<file path="src/rtl/uart_pkg.sv">
// Shared UART definitions: FSM state encoding and frame geometry.
// Used by both the transmitter and the receiver.
package uart_pkg;

    localparam int unsigned UART_DATA_BITS = 8;
    localparam int unsigned UART_STOP_BITS = 1;

    typedef enum logic [2:0] {
        IDLE   = 3'd0,
        START  = 3'd1,
        DATA   = 3'd2,
        PARITY = 3'd3,
        STOP   = 3'd4
    } uart_state_e;

endpackage

</file>
<file path="src/rtl/byte_fifo.sv">
// Byte FIFO with first-word-fall-through read; pointers wrap modulo DEPTH.
// Push is ignored when full and pop is ignored when empty.
module byte_fifo
    import uart_pkg::*;
#(
    parameter int unsigned DEPTH = 16
) (
    input  logic                        clk,
    input  logic                        rst,
    input  logic                        push,
    input  logic                        pop,
    input  logic [UART_DATA_BITS-1:0]   din,
    output logic [UART_DATA_BITS-1:0]   dout,
    output logic [$clog2(DEPTH):0]      count
);

    localparam int unsigned AW = $clog2(DEPTH);
    localparam int unsigned CW = AW + 1;

    logic [UART_DATA_BITS-1:0] mem_q [DEPTH];
    logic [AW-1:0]             wr_q;
    logic [AW-1:0]             rd_q;
    logic [CW-1:0]             cnt_q;
    logic                      do_push;
    logic                      do_pop;

    assign do_push = push && (cnt_q != CW'(DEPTH));
    assign do_pop  = pop && (cnt_q != '0);

    // Pointers and occupancy; simultaneous push and pop leave count unchanged.
    always_ff @(posedge clk or negedge rst) begin
        if (!rst) begin
            wr_q  <= '0;
            rd_q  <= '0;
            cnt_q <= '0;
        end else begin
            if (do_push) wr_q <= wr_q + AW'(1);
            if (do_pop)  rd_q <= rd_q + AW'(1);
            case ({do_push, do_pop})
                2'b10:   cnt_q <= cnt_q + CW'(1);
                2'b01:   cnt_q <= cnt_q - CW'(1);
                default: cnt_q <= cnt_q;
            endcase
        end
    end

    always_ff @(posedge clk) begin
        if (do_push) mem_q[wr_q] <= din;
    end

    assign dout  = mem_q[rd_q];
    assign count = cnt_q;

endmodule

</file>
<file path="src/rtl/uart_tx.sv">
// Buffered UART transmitter: byte FIFO feeding a start/data/stop framer.
// Define UART_TX_PARITY_EN to insert an even-parity bit after the data bits.
module uart_tx
    import uart_pkg::*;
#(
    parameter int unsigned CLK_PER_BIT = 868,
    parameter int unsigned FIFO_DEPTH  = 16
) (
    input  logic                          clk,
    input  logic                          rst,
    input  logic [7:0]                    in_data,
    input  logic                          in_valid,
    output logic                          in_ready,
    output logic                          txd,
    output logic                          busy,
    output logic [$clog2(FIFO_DEPTH):0]   fifo_count
);

    localparam int unsigned CW = $clog2(FIFO_DEPTH) + 1;
    localparam int unsigned BW = $clog2(CLK_PER_BIT);

    uart_state_e               state_q, state_d;
    logic [BW-1:0]             baud_q, baud_d;
    logic [2:0]                bit_q, bit_d;
    logic [UART_DATA_BITS-1:0] sh_q, sh_d;
    logic                      txd_q, txd_d;
    logic                      bit_done;
    logic                      start_frame;
    logic                      pop_c;
    logic                      fifo_empty;
    logic [UART_DATA_BITS-1:0] fifo_dout;
`ifdef UART_TX_PARITY_EN
    logic                      par_q, par_d;
`endif

    byte_fifo #(
        .DEPTH (FIFO_DEPTH)
    ) u_fifo (
        .clk   (clk),
        .rst   (rst),
        .push  (in_valid && in_ready),
        .pop   (pop_c),
        .din   (in_data),
        .dout  (fifo_dout),
        .count (fifo_count)
    );

    assign fifo_empty = (fifo_count == '0);
    assign in_ready   = (fifo_count != CW'(FIFO_DEPTH));
    assign busy       = (state_q != IDLE) || !fifo_empty;
    assign txd        = txd_q;
    assign bit_done   = (baud_q == BW'(CLK_PER_BIT - 1));

    // State register and framer datapath.
    always_ff @(posedge clk or negedge rst) begin
        if (!rst) begin
            state_q <= IDLE;
            baud_q  <= '0;
            bit_q   <= '0;
            sh_q    <= '0;
            txd_q   <= 1'b1;
`ifdef UART_TX_PARITY_EN
            par_q   <= 1'b0;
`endif
        end else begin
            state_q <= state_d;
            baud_q  <= baud_d;
            bit_q   <= bit_d;
            sh_q    <= sh_d;
            txd_q   <= txd_d;
`ifdef UART_TX_PARITY_EN
            par_q   <= par_d;
`endif
        end
    end

    // Next-state logic; the baud counter is zeroed on every state entry.
    always_comb begin
        state_d     = state_q;
        baud_d      = baud_q + BW'(1);
        bit_d       = bit_q;
        sh_d        = sh_q;
        pop_c       = 1'b0;
        start_frame = 1'b0;
`ifdef UART_TX_PARITY_EN
        par_d       = par_q;
`endif
        case (state_q)
            IDLE: begin
                baud_d      = '0;
                start_frame = !fifo_empty;
            end
            START: begin
                if (bit_done) begin
                    baud_d  = '0;
                    state_d = DATA;
                end
            end
            DATA: begin
                if (bit_done) begin
                    baud_d = '0;
                    if (bit_q == 3'(UART_DATA_BITS - 1)) begin
`ifdef UART_TX_PARITY_EN
                        state_d = PARITY;
`else
                        state_d = STOP;
`endif
                    end else begin
                        bit_d = bit_q + 3'd1;
                        sh_d  = {1'b0, sh_q[UART_DATA_BITS-1:1]};
                    end
                end
            end
`ifdef UART_TX_PARITY_EN
            PARITY: begin
                if (bit_done) begin
                    baud_d  = '0;
                    state_d = STOP;
                end
            end
`endif
            STOP: begin
                if (bit_done) begin
                    baud_d      = '0;
                    state_d     = IDLE;
                    start_frame = !fifo_empty;
                end
            end
            default: begin
                baud_d  = '0;
                state_d = IDLE;
            end
        endcase
        // Pop the head byte and begin a frame without an idle cycle.
        if (start_frame) begin
            pop_c   = 1'b1;
            sh_d    = fifo_dout;
            bit_d   = '0;
            baud_d  = '0;
            state_d = START;
`ifdef UART_TX_PARITY_EN
            par_d   = ^fifo_dout;
`endif
        end
    end

    // Line level for the state being entered, so txd is registered with it.
    always_comb begin
        txd_d = 1'b1;
        case (state_d)
            START:   txd_d = 1'b0;
            DATA:    txd_d = sh_d[0];
`ifdef UART_TX_PARITY_EN
            PARITY:  txd_d = par_d;
`endif
            default: txd_d = 1'b1;
        endcase
    end

endmodule

</file>
<file path="config.mk">
export PLATFORM = asap7
export DESIGN_NAME = uart_tx
export DESIGN_NICKNAME = d
export VERILOG_FILES = /design/src/rtl/uart_pkg.sv /design/src/rtl/byte_fifo.sv /design/src/rtl/uart_tx.sv
export SDC_FILE = /design/constraint.sdc
export NUM_CORES = 1
export LEC_CHECK = 0
export BUFFER_PORTS_ARGS = -buffer_cell BUFx2_ASAP7_75t_R
export CAP_MARGIN = 30
export CORE_MARGIN = 1.5
export CORE_UTILIZATION = 30
export CORNER = BC
export DETAILED_ROUTE_END_ITERATION = 10
export HOLD_SLACK_MARGIN = 2.0
export SETUP_SLACK_MARGIN = 15.0
export SYNTH_ARGS = -nofsm -noshare
export SYNTH_HDL_FRONTEND = slang
export SYNTH_SLANG_ARGS = --single-unit
</file>
<file path="constraint.sdc">
# times in ps, capacitances in fF
create_clock -name clk -period 365 [get_ports clk]
set_input_delay 73 -clock clk [delete_from_list [all_inputs] [get_ports clk]]
set_output_delay 73 -clock clk [all_outputs]
set_load 1 [all_outputs]
</file>
==> Word-level counts from Yosys, hierarchy flattened <==
Memories as Yosys holds them, arrays and structs flattened.
Index checks and enable logic that the tools add are counted.
Widths: inputs -> output; s select.
{ "word_totals": {"out_inout_bits": 8, "word_cells": 65, "n_memories": 1, "in_bits": 11, "reg_bits": 38, "ram_bits": 128} }
{ "op_classes": {"add_sub_neg": 6, "reduce_logical": 14, "eq_ne": 11, "muxes": 24} }
{ "mem_list": {"columns": ["memory", "words", "width", "rd", "rd_ports_with_merged_regs", "write_ports", "line_no", "text"], "rows": [
  ["u_fifo.mem_q", 16, 8, 1, 0, 1, "byte_fifo.sv:20", "logic [UART_DATA_BITS-1:0] mem_q [DEPTH];"]
]} }
{ "ops": {"columns": ["op", "count"], "rows": [
  ["$mux 8", 4],
  ["$mux 10", 3],
  ["$mux 3", 9],
  ["$pmux 3 s4", 1],
  ["$add 10x1->10 const B", 1],
  ["$eq 10x10->1 const B", 1],
  ["$pmux 5 s2", 1],
  ["$add 4x1->4 const B", 2],
  ["$eq 3x1->1 const B", 2],
  ["$eq 3x2->1 const B", 2],
  ["$eq 3x3->1 const B", 2],
  ["$reduce_bool 2->1", 3],
  ["$add 5x1->5 const B", 1],
  ["$logic_not 5->1", 1],
  ["$ne 5x5->1 const B", 1],
  ["$reduce_bool 5->1", 1],
  ["$sub 5x1->5 const B", 1],
  ["$mux 1", 4],
  ["$pmux 1 s2", 2],
  ["$add 3x1->3 const B", 1],
  ["$logic_and 1x1->1", 3],
  ["$logic_not 3->1", 1],
  ["$reduce_and 3->1", 1],
  ["$reduce_bool 3->1", 1],
  ["6 further kinds", 6]
]} }

==> Depth between registers and ports, before layout <==
{ "depth": {"ltp_word": 8, "mapped_depth": 11, "ltp_nobuf": 9} }

==> By module <==
From an unflattened synthesis, not the netlist that was laid out.
{ "hier_totals": {"cells_unflattened": 893, "area_unflattened_um2": 117.850} }
{ "by_module_without_submodules": {"columns": ["module", "n_inst", "cells_per_inst", "area_each_um2", "seq_area_each_um2"], "rows": [
  ["byte_fifo", 1, 761, 98.240, 42.253],
  ["uart_tx", 1, 132, 19.610, 9.477]
]} }

==> Worst setup path after synthesis <==
OpenSTA, ideal clock, no wires.
{ "synth_timing": {"path_kind": "register -> register", "start": "register baud_q[1]", "end": "register u_fifo.cnt_q[4], in the netlist u_fifo.count[4]", "period_less_slack_ps": 300.2, "required_time_ps": 350.3, "path_stages_with_launch": 11, "setup_time_ps": 14.7, "arrival_time_ps": 285.5, "setup_slack_ps": 64.8, "n_path_buf": 1, "cell_sequence": "DFFASRHQNx1 OR4x1 OR5x2 AOI211x1 BUFx2 AND2x2 FAx1 OR4x1 INVx1 AO21x1 XNOR2x2"} }
{ "synth_between": {"elab_chain_len": 7, "word_cells_on_any_way": 9, "classes_between": "eq/ne (3); mux (4); reduce/logical (2)"} }
{ "synth_rtl": {"columns": ["element", "line_no", "text"], "rows": [
  ["start: declaration", "uart_tx.sv:23", "logic [BW-1:0] baud_q, baud_d;"],
  ["start signal: assignment", "uart_tx.sv:67", "baud_q <= baud_d;"],
  ["$eq 10x10->1 *", "uart_tx.sv:52", "assign bit_done = (baud_q == BW'(CLK_PER_BIT - 1));"],
  ["$mux 1 *", "uart_tx.sv:123", "if (bit_done) begin"],
  ["$pmux 1 s2 *", "uart_tx.sv:88", "case (state_q)"],
  ["$mux 1 *", "uart_tx.sv:135", "if (start_frame) begin"],
  ["$logic_and 1x1->1 *", "byte_fifo.sv:28", "assign do_pop = pop && (cnt_q != '0);"],
  ["$eq 2x1->1 or $eq 2x2->1 (tied branches)", "byte_fifo.sv:39", "case ({do_push, do_pop})"],
  ["$pmux 5 s2 or $reduce_bool 2->1 (tied branches)", null, null],
  ["end signal: assignment", "byte_fifo.sv:40", "2'b10: cnt_q <= cnt_q + CW'(1);"],
  ["end signal: assignment", "byte_fifo.sv:41", "2'b01: cnt_q <= cnt_q - CW'(1);"],
  ["end signal: assignment", "byte_fifo.sv:42", "default: cnt_q <= cnt_q;"],
  ["end: declaration", "byte_fifo.sv:23", "logic [CW-1:0] cnt_q;"]
]} }
Every way passes the cells marked *; elsewhere a longest branch is shown, timed or not.
A chain may end at the register's enable or synchronous reset.

==> Worst setup path in the final report <==
{ "layout_timing": {"start": "register u_fifo.cnt_q[2], in the netlist u_fifo.count[2]", "end": "output port busy"} }
{ "layout_between": {"elab_chain_len": 3} }
{ "layout_rtl": {"columns": ["element", "line_no", "text"], "rows": [
  ["$logic_not 5->1", "uart_tx.sv:48", "assign fifo_empty = (fifo_count == '0);"],
  ["$logic_not 1->1", "uart_tx.sv:50", "assign busy = (state_q != IDLE) || !fifo_empty;"],
  ["$logic_or 1x1->1", "uart_tx.sv:50", null],
  ["end: declaration", "uart_tx.sv:15", "output logic busy,"]
]} }
No other way between the ends.

==> qor.yml <==
status:
  status: "completed"
sta:
  rsz0062_at_grt: "false"
  slew_viol_final: 0
  fin_crit_ps: 294
  worstMarginPinSlew_ps: 129
  setup_ws_ps: 70.6
  fmax_mhz: 3400
  clock_skew_ps: 5.04
  period_share_pct: 80.6
  setup_tns_ps: 0
  slew_headroom_pct: 59.6
  finalSetupViolations: 0
  hold_viol_final: 0
power:
  power.switching_w: 0.000913
  clkPwrFrac_pct: 21.7
  p_per_area_nw_per_um2: 25000
  p_int_w: 0.00215
  p_leak_nw: 70.5
  p_sw_share_pct: 29.8
  p_seq_share_pct: 47.9
  p_comb_share_pct: 30.3
  irDropWorstVdd_mv: 7.19
cts:
  cts_resized: 0
  cts_root_buf: "BUFx4"
  cts_max_path_buffers: 2
  cts_tree: "done"
  clock_sinks: 166
  path_clk_slew_ps: 13
  postCtsSetupRepairBufs: 0
  cts_inserted_buffers: 17
  cts_hold_buf: 0
  htree_levels: 4
  clock_latency_ps: 64
drt:
  routed_wl_um: 2080
  wl_m2_um: 986
  wl_m4_um: 113
  drcViolationCount: 0
  wl_per_cell_um: 1.99
  vias: 7219
  via_per_inst: 6.91
  ant_nets: 0
  drt_iter0_drc: 191
  dr.pass1.iters: 3
  wl_m3_um: 950
setup_path:
  crit_type: "reg -> out"
  cp.required_ps: 292
  crit_path_max_fanout: 7
  cp-end-kind: "primary output"
  cp-start-kind: "register"
  critPathArrivalTime_ps: 221
logic_synthesis:
  synth_common_cells: "AO21x1 (141), NOR2x1 (134), DFFHQNx1 (128), INVx1 (88), NAND2x1 (84)"
  ys_top_cells_by_area: "DFFHQNx1 (33%), DFFASRHQNx1 (13%), AO21x1 (11%), NOR2x1 (10%), OA211x2 (6.6%)"
  synth_seq_area_share_pct: 45.2
  synth_cells: 877
  yosysWarnings: 1
  synth-async-reset-ratio_pct: 22.9
  synth_top_cell_by_area: "DFFHQNx1"
  synthFlopType: "DFFHQNx1"
  synth_most_common_cell: "AO21x1"
  synth-seq-cells: 166
  synth_top_area_share_pct: 32.6
  synth.distinct_cells: 34
  synth_area_um2: 114
  syn_area_per_cell_um2: 0.130
floorplan:
  dieArea_um2: 507
  initial_utilization_pct: 30.6
  die_x_um: 22.5
  core.rowCount: 71
  io_pins: 19
  coreArea_um2: 374
  die_h_um: 22.5
global_route:
  grt_max_degree: 70
  gr-usage-all-layers_pct: 4.96
  overflow: 0
  grt_pass1_vias: 6284
  grt_pass1_wl_um: 3280
layout:
  nNetsFinal: 902
  area_growth_pct: 7.29
  fillerInstances: 1724
  multi_input_area_um2: 53.8
  final_area_um2: 123
  seq_area_um2: 51.7
  final_cells: 1044
  drive_gt1_share_pct: 18.5
  post-route-util_pct: 32.8
  antenna_cells: 0
min_path:
  hp-class: "in -> async"
placed_design:
  dp_cells: 1013
  place_hpwl_um: 1330
  numPortBuffers: 18
  gp_congestion: 0.534
  placed_cell_area_um2: 117
  dp_slack_ps: 87.8
run:
  cap_violations: 0
==> per-layer routing <==
layer	vias to the layer above	share of wire, %	GRT usage (%)
M4	23	5.4	1.23
M5	0	1.3	1.03
M2	4058	47	12.7
M7	-	0	0
M6	0	0	0
M3	226	46	9.19
M1	2912	-	-
==> worst paths after layout <==
path,start,cells past startpoint,endpoint,slack [ps]
min in group clk,bit_q[2],1,bit_q[2],39
worst min-delay path,rst,1,baud_q[7],30
worst max-delay path,u_fifo.count[2],5,busy,71
worst min register to register,bit_q[2],1,bit_q[2],39
max in group asynchronous,rst,1,txd,282
worst max register to register,baud_q[0],9,u_fifo.count[4],82
==> power by group through the flow <==
stage          sequential, W  combinational [W]  clock [W]
3_3_place_gp         0.00149           0.000918          0
6_report             0.00147           0.000929   0.000666
5_1_grt              0.00149           0.000981   0.000694
4_1_cts              0.00147           0.000930   0.000674
3_5_place_dp         0.00149           0.000925          0
2_1_floorplan        0.00145           0.000887          0
==> worst max-delay path, cell delays in order (launching register included) <==
cell and delay (ps):
DFFASRHQNx1 57, AND4x2 37, AND2x2 22, AND4x1 22, INVx1 6, BUFx2 13
==> state kept, by name (all words and copies together), names as in the netlist <==
| name | count |
|---|---|
| state_q | 3 |
| u_fifo.rd_q | 4 |
| u_fifo.mem_q | 128 |
| sh_q | 8 |
| bit_q | 3 |
| baud_q | 10 |
| u_fifo.wr_q | 4 |
| u_fifo.count | 5 |
| txd | 1 |
==> per-stage QoR <==
stage               power (W)  hold slack [ps]
floorplan             0.00234             37.5
global placement      0.00241             39.6
detailed placement    0.00241             39.8
CTS                   0.00307             31.4
global route          0.00317             27.5
finish                0.00306             29.5
==> final cells by class <==
type,instances,share of cell area (%)
Sequential cell,166,42.2
Timing Repair Buffer,22,1.45
Clock inverter,8,0.749
Tap cell,142,3.37
Multi-Input combinational cell,557,43.8
Clock buffer,23,3.95
Tie cell,38,1.35
Inverter,88,3.14
==> cells in the final DEF, fill, tap and decap left out, types with 6 or more instances in the layout <==
cell         instances
AND2x2              13
AND3x1              29
AND5x1               7
AO21x1             141
BUFx10              16
BUFx2               18
DFFASRHQNx1         38
DFFHQNx1           128
INVx1               88
NAND2x1             84
NOR2x1             134
OA211x2             65
OA21x2               6
OA33x2               8
OAI22x1              6
OR3x1               13
OR4x1               13
TIEHIx1             38
XNOR2x2             10
==> cell families (layout without fill, tap and decap cells) <==
| family | after synthesis | count (layout) | synth area share, % |
|---|---|---|---|
| xor+xnor | 15 | 15 | 2.13 |
| flops | 166 | 166 | 45.2 |
| simple gates | 307 | 307 | 24.0 |
| compound gates | 234 | 234 | 20.7 |
| fa+ha+maj | 1 | 1 | 0.179 |
| buf+inv | 153 | 141 | 7.70 |
| other cells | 1 | 38 | 0.0383 |
(Power assumes the default switching activity.)
